## src/rtl/bonsai_pkg.sv

```systemverilog
`default_nettype none
// ---------------------------------------------------------------------------
// bonsai_pkg : shared constants and types for the merge-tree front end
// Revision   : 1.0
// ---------------------------------------------------------------------------
package bonsai_pkg;

    localparam int DEFAULT_DATA_WIDTH = 32;
    localparam int TERMINATOR         = 0;

    typedef enum logic [1:0] {
        FILL  = 2'd0,
        DRAIN = 2'd1,
        TERM  = 2'd2
    } presorter_state_e;

endpackage
`default_nettype wire

```

## src/rtl/presorter_insert_buf.sv

```systemverilog
`default_nettype none
// ---------------------------------------------------------------------------
// presorter_insert_buf : ascending insertion buffer with stable shift-insert
// Revision             : 1.0
// ---------------------------------------------------------------------------
module presorter_insert_buf
    import bonsai_pkg::*;
#(
    parameter int DATA_WIDTH = DEFAULT_DATA_WIDTH,
    parameter int RUN_LEN    = 4
) (
    input  logic                       i_clk,
    input  logic                       i_rst_n,
    input  logic                       i_ins_en,
    input  logic [DATA_WIDTH-1:0]      i_din,
    input  logic [$clog2(RUN_LEN):0]   i_count,
    input  logic [$clog2(RUN_LEN)-1:0] i_rd_idx,
    output logic [DATA_WIDTH-1:0]      o_rd_data
);

    localparam int CNT_W = $clog2(RUN_LEN) + 1;

    logic [DATA_WIDTH-1:0] mem_q [RUN_LEN];
    logic [DATA_WIDTH-1:0] mem_d [RUN_LEN];
    logic [RUN_LEN-1:0]    w_ins;

    // w_ins marks the slots from the insertion point up to count; strict '>'
    // keeps the new item behind any equal items already stored.
    genvar i;
    generate
        for (i = 0; i < RUN_LEN; i++) begin : g_slot
            assign w_ins[i] = ((CNT_W'(i) < i_count) && (mem_q[i] > i_din))
                              || (CNT_W'(i) == i_count);
            if (i == 0) begin : g_first
                assign mem_d[i] = w_ins[i] ? i_din : mem_q[i];
            end else begin : g_rest
                assign mem_d[i] = !w_ins[i]    ? mem_q[i]   :
                                  w_ins[i-1]   ? mem_q[i-1] : i_din;
            end
        end
    endgenerate

    always_ff @(posedge i_clk or negedge i_rst_n) begin
        if (!i_rst_n) begin
            for (int k = 0; k < RUN_LEN; k++) mem_q[k] <= '0;
        end else if (i_ins_en) begin
            for (int k = 0; k < RUN_LEN; k++) mem_q[k] <= mem_d[k];
        end
    end

    assign o_rd_data = mem_q[i_rd_idx];

endmodule
`default_nettype wire

```

## src/rtl/run_presorter.sv

```systemverilog
`default_nettype none
// ---------------------------------------------------------------------------
// run_presorter : sorts groups of RUN_LEN items into 0-terminated ascending
//                 runs, alternating between the two merger input FIFOs
// Revision      : 1.0
// ---------------------------------------------------------------------------
module run_presorter
    import bonsai_pkg::*;
#(
    parameter int DATA_WIDTH = DEFAULT_DATA_WIDTH,
    parameter int RUN_LEN    = 4
) (
    input  logic                  i_clk,
    input  logic                  i_rst_n,
    input  logic [DATA_WIDTH-1:0] i_data,
    input  logic                  i_valid,
    output logic                  o_ready,
    input  logic                  i_fifo_1_full,
    input  logic                  i_fifo_2_full,
    output logic                  o_fifo_1_write,
    output logic                  o_fifo_2_write,
    output logic [DATA_WIDTH-1:0] o_data,
    output logic                  o_busy
);

    localparam int CNT_W = $clog2(RUN_LEN) + 1;
    localparam int IDX_W = $clog2(RUN_LEN);

    presorter_state_e   state_q, state_d;
    logic [CNT_W-1:0]   count_q, count_d;
    logic [CNT_W-1:0]   rd_idx_q, rd_idx_d;
    logic               sel_q, sel_d;
    logic               run_q;
    logic               w_accept, w_sel_free, w_ins_en;
    logic [DATA_WIDTH-1:0] w_rd_data;

    presorter_insert_buf #(
        .DATA_WIDTH (DATA_WIDTH),
        .RUN_LEN    (RUN_LEN)
    ) u_buf (
        .i_clk      (i_clk),
        .i_rst_n    (i_rst_n),
        .i_ins_en   (w_ins_en),
        .i_din      (i_data),
        .i_count    (count_q),
        .i_rd_idx   (rd_idx_q[IDX_W-1:0]),
        .o_rd_data  (w_rd_data)
    );

    // run_q keeps o_ready low while reset is held, without a combinational
    // path from the reset pin.
    always_ff @(posedge i_clk or negedge i_rst_n) begin
        if (!i_rst_n) begin
            state_q  <= FILL;
            count_q  <= '0;
            rd_idx_q <= '0;
            sel_q    <= 1'b0;
            run_q    <= 1'b0;
        end else begin
            state_q  <= state_d;
            count_q  <= count_d;
            rd_idx_q <= rd_idx_d;
            sel_q    <= sel_d;
            run_q    <= 1'b1;
        end
    end

    assign o_ready    = run_q && (state_q == FILL) && (count_q < CNT_W'(RUN_LEN));
    assign w_accept   = i_valid && o_ready;
    assign w_sel_free = sel_q ? !i_fifo_2_full : !i_fifo_1_full;

    always_comb begin
        state_d  = state_q;
        count_d  = count_q;
        rd_idx_d = rd_idx_q;
        sel_d    = sel_q;
        w_ins_en = 1'b0;
        case (state_q)
            FILL: begin
                if (w_accept) begin
                    if (i_data == DATA_WIDTH'(TERMINATOR)) begin
                        if (count_q != '0) begin
                            state_d  = DRAIN;
                            rd_idx_d = '0;
                        end
                    end else begin
                        w_ins_en = 1'b1;
                        count_d  = count_q + CNT_W'(1);
                        if (count_d == CNT_W'(RUN_LEN)) begin
                            state_d  = DRAIN;
                            rd_idx_d = '0;
                        end
                    end
                end
            end
            DRAIN: begin
                if (w_sel_free) begin
                    rd_idx_d = rd_idx_q + CNT_W'(1);
                    if (rd_idx_q == count_q - CNT_W'(1)) state_d = TERM;
                end
            end
            TERM: begin
                if (w_sel_free) begin
                    sel_d   = !sel_q;
                    count_d = '0;
                    state_d = FILL;
                end
            end
            default: state_d = FILL;
        endcase
    end

    assign o_fifo_1_write = (state_q != FILL) && !sel_q && !i_fifo_1_full;
    assign o_fifo_2_write = (state_q != FILL) &&  sel_q && !i_fifo_2_full;
    assign o_data         = (state_q == DRAIN) ? w_rd_data : '0;
    assign o_busy         = (state_q != FILL) || (count_q != '0);

endmodule
`default_nettype wire

```

## config.mk

```make
export PLATFORM = asap7
export DESIGN_NAME = run_presorter
export DESIGN_NICKNAME = d
export VERILOG_FILES = /design/src/rtl/bonsai_pkg.sv /design/src/rtl/presorter_insert_buf.sv /design/src/rtl/run_presorter.sv
export SDC_FILE = /design/constraint.sdc
export NUM_CORES = 1
export LEC_CHECK = 0
export BUFFER_PORTS_ARGS = -buffer_cell BUFx3_ASAP7_75t_R
export CORE_AREA = 1.2 1.2 24.1 24.3
export CORNER = WC
export DETAILED_ROUTE_END_ITERATION = 6
export DIE_AREA = 0 0 25.3 25.5
export GPL_ROUTABILITY_DRIVEN = 0
export SLEW_MARGIN = 5
export SYNTH_ARGS = -nofsm -noshare
export SYNTH_HDL_FRONTEND = slang
export SYNTH_SLANG_ARGS = --single-unit
```

## constraint.sdc

```tcl
# times in ps, capacitances in fF
create_clock -name i_clk -period 850 [get_ports i_clk]
set_input_delay 170 -clock i_clk [delete_from_list [all_inputs] [get_ports i_clk]]
set_output_delay 170 -clock i_clk [all_outputs]
set_load 1 [all_outputs]
```

==> results of run 1 <==
## state kept, by name (all words and copies together) (netlist names)
register	flops
count_q	3
rd_idx_q	3
run_q	1
sel_q	1
state_q	2
u_buf.mem_q	128
## report_power, final
| group | total (uW) | leakage [uW] | internal, uW | switching (uW) |
|---|---|---|---|---|
| combinational | 799 | 1.42 | 425 | 373 |
| clock | 212 | 0.158 | 142 | 70.0 |
| sequential | 358 | 0.339 | 255 | 103 |
## per-stage QoR
step	instance area, sq um	setup slack (ps)	cells	utilization [%]
after floorplan	188	104	1571	-
after global placement	188	66.0	1690	35.8
after detailed placement	188	63.1	1690	35.8
after CTS	195	126	1722	37.3
after global routing	195	103	1722	37.3
final	195	126	1722	37.3
## area by class of cell
class	instances	area, sq um	share of cell area [%]
multi-input combinational	964	107	55.0
sequential	138	52.3	26.8
timing repair buffer	102	9.26	4.74
inverter	177	7.79	3.99
clock buffer	29	7.32	3.75
tie	139	6.08	3.11
tap	170	4.96	2.54
clock inverter	3	0.219	0.112
## metal layers
metal,share of wire (%),global-route usage [%]
M2,40,21.2
M3,50,18.1
M4,8.1,1.85
M5,1.5,1.44
M6,0,0
M7,0,0
## layout by cell type, fill, tap and decap left out, drive strengths merged, types with 42 or more instances in the layout
master,count
OA21,42
NAND2,88
AO21,87
TIEHI,139
BUF,131
OA211,138
AND2,87
NOR2,80
OR4,91
INV,180
DFFASRHQN,138
OR2,54
XNOR2,52
## kinds of logic (layout without fill, tap and decap cells)
family | after synthesis | after routing
adder cells (fa/ha/maj) | 21 | 21
flip-flops | 138 | 138
AO/OA/AOI/OAI | 412 | 412
other | 1 | 139
XOR/XNOR | 79 | 79
buffers and inverters | 330 | 311
AND/OR/NAND/NOR | 452 | 452
## how the worst min path moves through the flow
stage	startpoint	end	slack, ps	cells past startpoint
finish	i_rst_n	u_buf.mem_q[98]$_DFFE_PN0P_	70	1
global route	i_rst_n	u_buf.mem_q[33]$_DFFE_PN0P_	69	1
CTS	i_rst_n	u_buf.mem_q[1]$_DFFE_PN0P_	68	1
detailed placement	rd_idx_q[2]$_DFFE_PN0P_	rd_idx_q[2]$_DFFE_PN0P_	101	1
global placement	rd_idx_q[2]$_DFFE_PN0P_	rd_idx_q[2]$_DFFE_PN0P_	100	1
floorplan	rd_idx_q[2]$_DFFE_PN0P_	rd_idx_q[2]$_DFFE_PN0P_	95	1
==> impl_metrics.json, run 1 <==
{
  "grt_pass1_wl_microns": 7060,
  "wl_m2_microns": 1910,
  "synth-xor-area-share_pct": 7.01,
  "irDropWorstVdd_mv": 2.29,
  "cp.required_ps": 680,
  "wl_per_cell_microns": 2.76,
  "dr_wl_m4_microns": 387,
  "hold_path.class": "input port to async pin",
  "cp-start-kind": "register",
  "rsz0062_at_grt": "no",
  "synthesis.area_sq_um": 182,
  "chipWidth_microns": 25.3,
  "post_cts_resized": 0,
  "worstPathBufferInverterCount": 2,
  "cp.depth": 4,
  "crit_chain": "INVx1 > AND2x2 > OA21x2 > BUFx3",
  "relSlewSlack_pct": 10.9,
  "clockBufferDepth": 2,
  "netlist.area_leader.share_pct": 28.8,
  "clockRootBuffer": "BUFx8",
  "drive_gt1_share_pct": 39.0,
  "synth_commonest_cells": "INVx1, DFFASRHQNx1, OA211x2, BUFx2, OR4x1",
  "fillers": 2562,
  "power.total_uw": 1370,
  "crit_slowest_cell": "DFFASRHQNx1",
  "cp_top_family": "flip-flops",
  "dr.pass1.iters": 4,
  "gr-total-overflow": 0,
  "start_util_pct": 34.6,
  "r2r_end": "u_buf.mem_q[80]$_DFFE_PN0P_",
  "rrSetupSlack_ps": 144,
  "clk_latency_ps": 117,
  "syn_avg_cell_area_sq_um": 0.127,
  "clkTransAtPathRegs_ps": 19,
  "min_period_over_period_pct": 85.1,
  "yosysTopAreaCell": "DFFASRHQNx1",
  "numCtsBuffers": 17,
  "antennaDiodeCount": 0,
  "dieArea_sq_um": 645,
  "synth-compound-area-share_pct": 27.6,
  "area_delta_synth_final_pct": 7.55,
  "cts_tree": "built",
  "min_period_ps": 724,
  "fin_nets": 1576,
  "yosys_warnings": 1,
  "cap_violations": 0,
  "r2r-start": "u_buf.mem_q[86]$_DFFE_PN0P_",
  "cp-endpoint": "o_data[15]",
  "hold_viol": 0,
  "r2r.worst_path.cells": 9,
  "power_density_nw_per_um2": 7010,
  "cts.sinks": 138,
  "synth_flop_cell": "DFFASRHQNx1",
  "fin_setup_tns_ps": 0,
  "cp-end-kind": "primary output",
  "drtAntennaViolNets": 0,
  "synth.area.top_cells": "DFFASRHQNx1, OA211x2, OR4x1",
  "die_h_microns": 25.5,
  "io_pins": 73,
  "routed_via_density": 8.04,
  "synth_comb_area_leader": "compound AO/OA/AOI/OAI gates",
  "vias": 13800,
  "setup_violations": 0,
  "initialDrtViolationCount": 353,
  "clock.fmax_mhz": 1380,
  "synth.most_common_cell": "INVx1",
  "core_area_sq_um": 524,
  "worstPathArrival_ps": 554,
  "grt_max_degree": 83,
  "hold_ws_ps": 69.7,
  "yosysUniqueCellTypes": 42,
  "synth-simple-area-share_pct": 23.0,
  "ys_async_sr_fraction_pct": 100,
  "p_leak_uw": 1.92,
  "criticalPathCategory": "register to primary output",
  "cts_hold_buf": 0,
  "rows": 85,
  "final_max_slew_viol_count": 0,
  "drt-total-wl_microns": 4760,
  "postCtsSetupBuffers": 0,
  "seq_area_frac_synth_pct": 28.8,
  "wl_m3_microns": 2390,
  "drc": 0,
  "syn-instance-count": 1433,
  "portBuffers": 72,
  "max_stage_delay_ps": 134,
  "grt_use_total_pct": 8.77,
  "outcome": "complete, no violations",
  "synth_fa_ha_area_share_pct": 1.52,
  "worst_slew_pin_slew_ps": 285,
  "final.setup_skew_ps": 9.08,
  "cp-startpoint": "state_q[0]$_DFFE_PN0P_",
  "cp_max_fo": 33,
  "ctsHtreeMaxLevel": 4,
  "dp_hpwl_microns": 3290,
  "grt_pass1_vias": 12100,
  "synth_seq_cells": 138
}
Power figures use the tool's default switching activity.
==> inputs of run 2 (changes only) <==
--- a/config.mk
+++ b/config.mk
@@ -6,12 +6,14 @@
 export NUM_CORES = 1
 export LEC_CHECK = 0
 export BUFFER_PORTS_ARGS = -buffer_cell BUFx3_ASAP7_75t_R
-export CORE_AREA = 1.2 1.2 24.1 24.3
+export CORE_AREA = 1.2 1.2 24.7 24.9
 export CORNER = WC
 export DETAILED_ROUTE_END_ITERATION = 6
-export DIE_AREA = 0 0 25.3 25.5
+export DIE_AREA = 0 0 25.9 26.1
 export GPL_ROUTABILITY_DRIVEN = 0
 export SLEW_MARGIN = 5
 export SYNTH_ARGS = -nofsm -noshare
 export SYNTH_HDL_FRONTEND = slang
+export SYNTH_HIERARCHICAL = 1
+export SYNTH_MINIMUM_KEEP_SIZE = 0
 export SYNTH_SLANG_ARGS = --single-unit
==> run 2 against run 1 <==
Compared with the run above:
- global-route usage shrank 0.064 points
- sequential cell count unchanged
- fmax shrank 8.2%
- first-iteration DRC count shrank 2.3%
- critical path type unchanged
- largest cell class unchanged
- critical endpoint is now o_data[21]
- count of clock-buffer cells in the layout is 6 lower
==> impl_metrics.json, run 2 <==
{
  "hold_viol": 0,
  "clock.fmax_mhz": 1270,
  "r2r-start": "u_buf/mem_q[92]$_DFFE_PN0P_",
  "cap_violations": 0,
  "vias": 14300,
  "worst_slew_pin_slew_ps": 250,
  "layout_common_cells": "AO21x1, TIEHIx1, DFFASRHQNx1",
  "busiest_layer": "M2",
  "comb_power_share_pct": 58.0,
  "numCtsBuffers": 17,
  "initialDrtViolationCount": 345,
  "io_pins": 73,
  "syn-instance-count": 1452,
  "yosysUniqueCellTypes": 47,
  "hold_path.class": "input port to async pin",
  "fin_setup_tns_ps": 0,
  "cp-start-kind": "register",
  "drive_gt1_share_pct": 38.5,
  "dp_hpwl_microns": 3400,
  "setup_violations": 0,
  "syn_avg_cell_area_sq_um": 0.132,
  "synthesis.area_sq_um": 191,
  "drc": 0,
  "cts_hold_buf": 0,
  "routed_via_density": 8.11,
  "power_density_nw_per_um2": 6590,
  "rows": 87,
  "worstPathArrival_ps": 618,
  "clockRootBuffer": "BUFx8",
  "chipWidth_microns": 25.9,
  "dieArea_sq_um": 676,
  "min_period_ps": 788,
  "synth-simple-area-share_pct": 22.8,
  "clk_latency_ps": 119,
  "swShare_pct": 42.3,
  "yosys_warnings": 33,
  "drtAntennaViolNets": 0,
  "synth_seq_cells": 138,
  "wl_m2_microns": 1880,
  "gr-total-overflow": 0,
  "switchingPower_uw": 579,
  "final_common_cell": "AO21x1",
  "cts.sinks": 138,
  "cp-end-kind": "primary output",
  "grt_pass1_vias": 12800,
  "synth.most_common_cell": "AO21x1",
  "wl_per_cell_microns": 2.76,
  "largestRegisters": "u_buf/mem_q x128, count_q x3, rd_idx_q x3",
  "relSlewSlack_pct": 21.7,
  "synth.area.top_cells": "DFFASRHQNx1, OA31x2, AO21x1",
  "regMostFlops": "u_buf/mem_q",
  "cp_max_fo": 44,
  "p_int_uw": 787,
  "grt_use_total_pct": 8.71,
  "outcome": "complete, no violations",
  "fin_nets": 1617,
  "ctsHtreeMaxLevel": 4,
  "synth_commonest_cells": "AO21x1, DFFASRHQNx1, AND2x2, NOR2x1, BUFx2",
  "m3_usage_pct": 18.4,
  "p_leak_uw": 2.07,
  "seq_area_frac_synth_pct": 27.4,
  "hold_ws_ps": 64.8,
  "clkTransAtPathRegs_ps": 20,
  "m4_usage_pct": 2.15,
  "die_h_microns": 26.1,
  "synth_flop_cell": "DFFASRHQNx1",
  "synth-xor-area-share_pct": 6.94,
  "fin_util_pct": 37.7,
  "clockPowerShare_pct": 14.6,
  "dr.pass1.iters": 4,
  "synth_comb_area_leader": "compound AO/OA/AOI/OAI gates",
  "grt_pass1_wl_microns": 7300,
  "synth_fa_ha_area_share_pct": 1.86,
  "yosysTopAreaCell": "DFFASRHQNx1",
  "start_util_pct": 34.7,
  "irDropWorstVdd_mv": 2.56,
  "min_period_over_period_pct": 92.7,
  "area_delta_synth_final_pct": 8.67,
  "drt-total-wl_microns": 4890,
  "largest_reg_flops": 128,
  "seqPwrFrac_pct": 27.4,
  "cts_tree": "built",
  "synth-compound-area-share_pct": 32.4,
  "final.setup_skew_ps": 9.21,
  "wl_m3_microns": 2510,
  "core_area_sq_um": 551,
  "rsz0062_at_grt": "no",
  "cp-startpoint": "rd_idx_q[1]$_DFFE_PN0P_",
  "antennaDiodeCount": 0,
  "final_max_slew_viol_count": 0,
  "grt_max_degree": 57,
  "portBuffers": 72,
  "criticalPathCategory": "register to primary output",
  "postCtsSetupBuffers": 0,
  "ys_async_sr_fraction_pct": 100,
  "grt_use_m2_pct": 19.7,
  "netlist.area_leader.share_pct": 27.4,
  "fillers": 2701,
  "dr_wl_m4_microns": 389,
  "clockBufferDepth": 2,
  "cp.required_ps": 680
}
run 2: cell count changes after synthesis, moves of 19 or more:
cell | previous run | this run
XNOR2x2 | 48 | 67
OR4x1 | 91 | 33
OA31x2 | 32 | 65
OAI21x1 | 15 | 45
AOI22x1 | 1 | 32
AND2x2 | 87 | 125
INVx1 | 177 | 94
AND3x1 | 11 | 44
OA211x2 | 138 | 77
AO21x1 | 86 | 151
XOR2x2 | 27 | 8
OA21x2 | 42 | 16
NOR2x1 | 80 | 107
BUFx6f | 28 | 8
run 2: final cells by class:
type                    count  area (sq um)  area share [%]
clock buffers              23          6.24            3.01
clock inverters             9         0.729           0.351
inverters                  96          4.32            2.08
multi-input cells        1075           122            58.9
flip-flops and latches    138          52.3            25.2
well taps                 174          5.07            2.45
tie cells                 139          6.08            2.93
repair buffers            113          10.6            5.10
run 2: kinds of logic (layout without fill, tap and decap cells):
group / count (synthesis) / after routing
buf+inv: 237 / 241
simple gates: 480 / 480
flops: 138 / 138
compound gates: 486 / 486
xor+xnor: 82 / 82
fa+ha+maj: 27 / 27
other cells: 2 / 139
run 2: power groups by stage:
stage / Combinational, uW / Sequential [uW] / Clock [uW]
2_1_floorplan: 723 / 341 / 0
6_report: 793 / 375 / 200
5_1_grt: 831 / 382 / 208
4_1_cts: 794 / 374 / 202
3_3_place_gp: 784 / 376 / 0
3_5_place_dp: 792 / 377 / 0
run 2: critical path: stages (launching register included):
cell,delay (ps)
DFFASRHQNx1,134
INVx5,85
BUFx6f,78
NAND2x1,24
OA211x2,56
AO21x1,41
AND3x1,30
BUFx3,29
run 2: timing repair:
item	in CTS	in global routing
resized for setup	0	1
hold endpoints to repair	0	0
setup endpoints to repair	0	1
run 2: path summary, 6_finish.rpt:
check | end | slack [ps] | cells past startpoint
worst max-delay path | o_data[21] | 62 | 7
worst min-delay path | u_buf/mem_q[0]$_DFFE_PN0P_ | 65 | 1
worst max register to register | u_buf/mem_q[58]$_DFFE_PN0P_ | 128 | 9
worst min register to register | sel_q$_DFFE_PN0P_ | 106 | 1
max in group asynchronous | u_buf/mem_q[76]$_DFFE_PN0P_ | 581 | 2
min in group i_clk | sel_q$_DFFE_PN0P_ | 97 | 4
run 2: layer usage:
layer,up-vias,part of all wire [%]
M2,8310,39
M5,0,2.0
M4,91,8.0
M7,-,0
M6,0,0
M3,718,51
M1,5215,-
run 2: metrics by stage:
stage          setup slack (ps)  area, sq um  power, uW  cells
4_1_cts                    12.0          207       1370   1767
5_1_grt                    32.2          208       1420   1767
3_3_place_gp               59.3          201       1160   1735
2_1_floorplan               146          197       1060   1589
6_report                   61.8          208       1370   1767
3_5_place_dp               51.8          201       1170   1735
==> inputs of run 3 (changes only) <==
--- a/config.mk
+++ b/config.mk
@@ -6,10 +6,10 @@
 export NUM_CORES = 1
 export LEC_CHECK = 0
 export BUFFER_PORTS_ARGS = -buffer_cell BUFx3_ASAP7_75t_R
-export CORE_AREA = 1.2 1.2 24.7 24.9
+export CORE_AREA = 1.2 1.2 29 29.2
 export CORNER = WC
 export DETAILED_ROUTE_END_ITERATION = 6
-export DIE_AREA = 0 0 25.9 26.1
+export DIE_AREA = 0 0 30.2 30.4
 export GPL_ROUTABILITY_DRIVEN = 0
 export SLEW_MARGIN = 5
 export SYNTH_ARGS = -nofsm -noshare
==> run 3 against run 2 <==
Compared with the run above:
- clock power up 5%
- sequential cell count unchanged
- via count up 0.15%
- register-to-register slack better by 11 ps
- final cell count up 4.6%
- total power up 0.80%
- core utilization down 10 points
- critical path depth unchanged
- global-route usage down 2.2 points
- count of clock-buffer cells in the layout up 5
- die area up 36%
- largest cell class unchanged
==> impl_metrics.json, run 3 (synthesis results as in run 2) <==
{
  "outcome": "complete, no violations",
  "largestRegisters": "u_buf/mem_q x128, count_q x3, rd_idx_q x3",
  "cts_tree": "built",
  "clockRootBuffer": "BUFx8",
  "largest_reg_flops": 128,
  "gr-total-overflow": 0,
  "dr.pass1.iters": 4,
  "initialDrtViolationCount": 417,
  "clock.fmax_mhz": 1220,
  "grt_pass1_wl_microns": 7480,
  "layout_setup_ws_ps": 28.7,
  "cp.required_ps": 680,
  "portBuffers": 72,
  "final_max_slew_viol_count": 0,
  "max_stage_delay_ps": 134,
  "fin_setup_tns_ps": 0,
  "cp_max_fo": 50,
  "drc": 0,
  "hold_path.class": "input port to async pin",
  "p_leak_uw": 2.08,
  "drt-total-wl_microns": 5030,
  "relSlewSlack_pct": 20.9,
  "min_period_ps": 821,
  "routed_via_density": 7.77,
  "postCtsSetupBuffers": 0,
  "drive_gt1_share_pct": 38.3,
  "crit_chain": "INVx5 > BUFx5 > NAND2x1 > OA211x2 > AO21x1 > AND3x1 > BUFx3",
  "ctsHtreeMaxLevel": 4,
  "final.setup_skew_ps": 15.6,
  "cp-end-kind": "primary output",
  "cts_hold_buf": 0,
  "antennaDiodeCount": 0,
  "dieArea_sq_um": 918,
  "final_common_cell": "AO21x1",
  "cap_violations": 0,
  "vias": 14400,
  "dp_hpwl_microns": 3580,
  "core_area_sq_um": 772,
  "io_pins": 73,
  "regMostFlops": "u_buf/mem_q",
  "irDropWorstVdd_mv": 2.72,
  "power.total_uw": 1380,
  "rsz0062_at_grt": "no",
  "chipWidth_microns": 30.2,
  "crit_slowest_cell": "DFFASRHQNx1",
  "setup_violations": 0,
  "clkTransAtPathRegs_ps": 18,
  "power_density_nw_per_um2": 6560,
  "cp-start-kind": "register",
  "clockBufferDepth": 2,
  "die_h_microns": 30.4,
  "fin_nets": 1615,
  "clk_latency_ps": 123,
  "criticalPathCategory": "register to primary output",
  "cts.sinks": 138,
  "grt_use_total_pct": 6.56,
  "wl_per_cell_microns": 2.72,
  "numCtsBuffers": 17,
  "layout_common_cells": "AO21x1, TIEHIx1, DFFASRHQNx1",
  "rows": 103,
  "post_cts_resized": 0,
  "hold_viol": 0,
  "grt_pass1_vias": 12900,
  "worst_slew_pin_slew_ps": 253,
  "start_util_pct": 24.7,
  "drtAntennaViolNets": 0,
  "area_delta_synth_final_pct": 10.1,
  "worstPathArrival_ps": 651,
  "pre_cts_ws_ps": 71.5,
  "min_period_over_period_pct": 96.6,
  "grt_max_degree": 79
}
[run 3: cell count changes in the layout (fill, tap and decap cells not counted), moves of 2 or more]
cell	delta
BUFx6f	-6
BUFx8	+3
BUFx2	+2
INVx3	-4
BUFx16f	+2
BUFx10	+2
[run 3: final cells by class]
class	instances	area [sq um]
repair buffers	111	10.5
flip-flops and latches	138	52.3
clock buffers	28	7.17
multi-input cells	1075	122
tie cells	139	6.08
inverters	96	4.30
fillers	3389	562
clock inverters	3	0.233
well taps	258	7.52
[run 3: path summary, 6_finish.rpt]
| check | from | to | slack [ps] | cells after the start |
|---|---|---|---|---|
| worst min register to register | sel_q$_DFFE_PN0P_ | sel_q$_DFFE_PN0P_ | 106 | 1 |
| worst max register to register | u_buf/mem_q[54]$_DFFE_PN0P_ | u_buf/mem_q[0]$_DFFE_PN0P_ | 139 | 9 |
| worst max-delay path | rd_idx_q[1]$_DFFE_PN0P_ | o_data[10] | 29 | 7 |
| worst min-delay path | i_rst_n | u_buf/mem_q[113]$_DFFE_PN0P_ | 61 | 1 |
| max in group asynchronous | i_rst_n | u_buf/mem_q[3]$_DFFE_PN0P_ | 529 | 4 |
| min in group i_clk | i_fifo_1_full | sel_q$_DFFE_PN0P_ | 98 | 4 |
[run 3: through the flow]
stage / utilization [%] / instance area (sq um) / cells / hold slack [ps]
floorplan: - / 197 / 1589 / 98.9
global placement: 26.2 / 202 / 1815 / 103
detailed placement: 26.2 / 202 / 1815 / 105
CTS: 27.2 / 210 / 1846 / 66.2
global route: 27.2 / 210 / 1848 / 56.5
finish: 27.2 / 210 / 1848 / 60.6
[run 3: critical path: cells and delay by family, from the launching register on]
kind            cells  cell delay, ps
simple gates        2              55
compound gates      2              92
buf+inv             3             220
flops               1             134
[run 3: metal layers]
metal	wire [microns]	track usage, %	share of wire (%)	vias up
M1	-	-	-	5212
M7	0	0	0	-
M3	2500	13.1	50	742
M4	392	1.64	7.8	97
M5	146	1.76	2.9	0
M2	1980	15.4	39	8304
M6	0	0	0	0
[run 3: power by group]
part | total, uW | switching [uW] | leakage, uW | internal, uW
logic | 795 | 386 | 1.56 | 408
clock network | 210 | 70.1 | 0.156 | 140
registers | 374 | 121 | 0.358 | 253
total | 1380 | 576 | 2.08 | 801
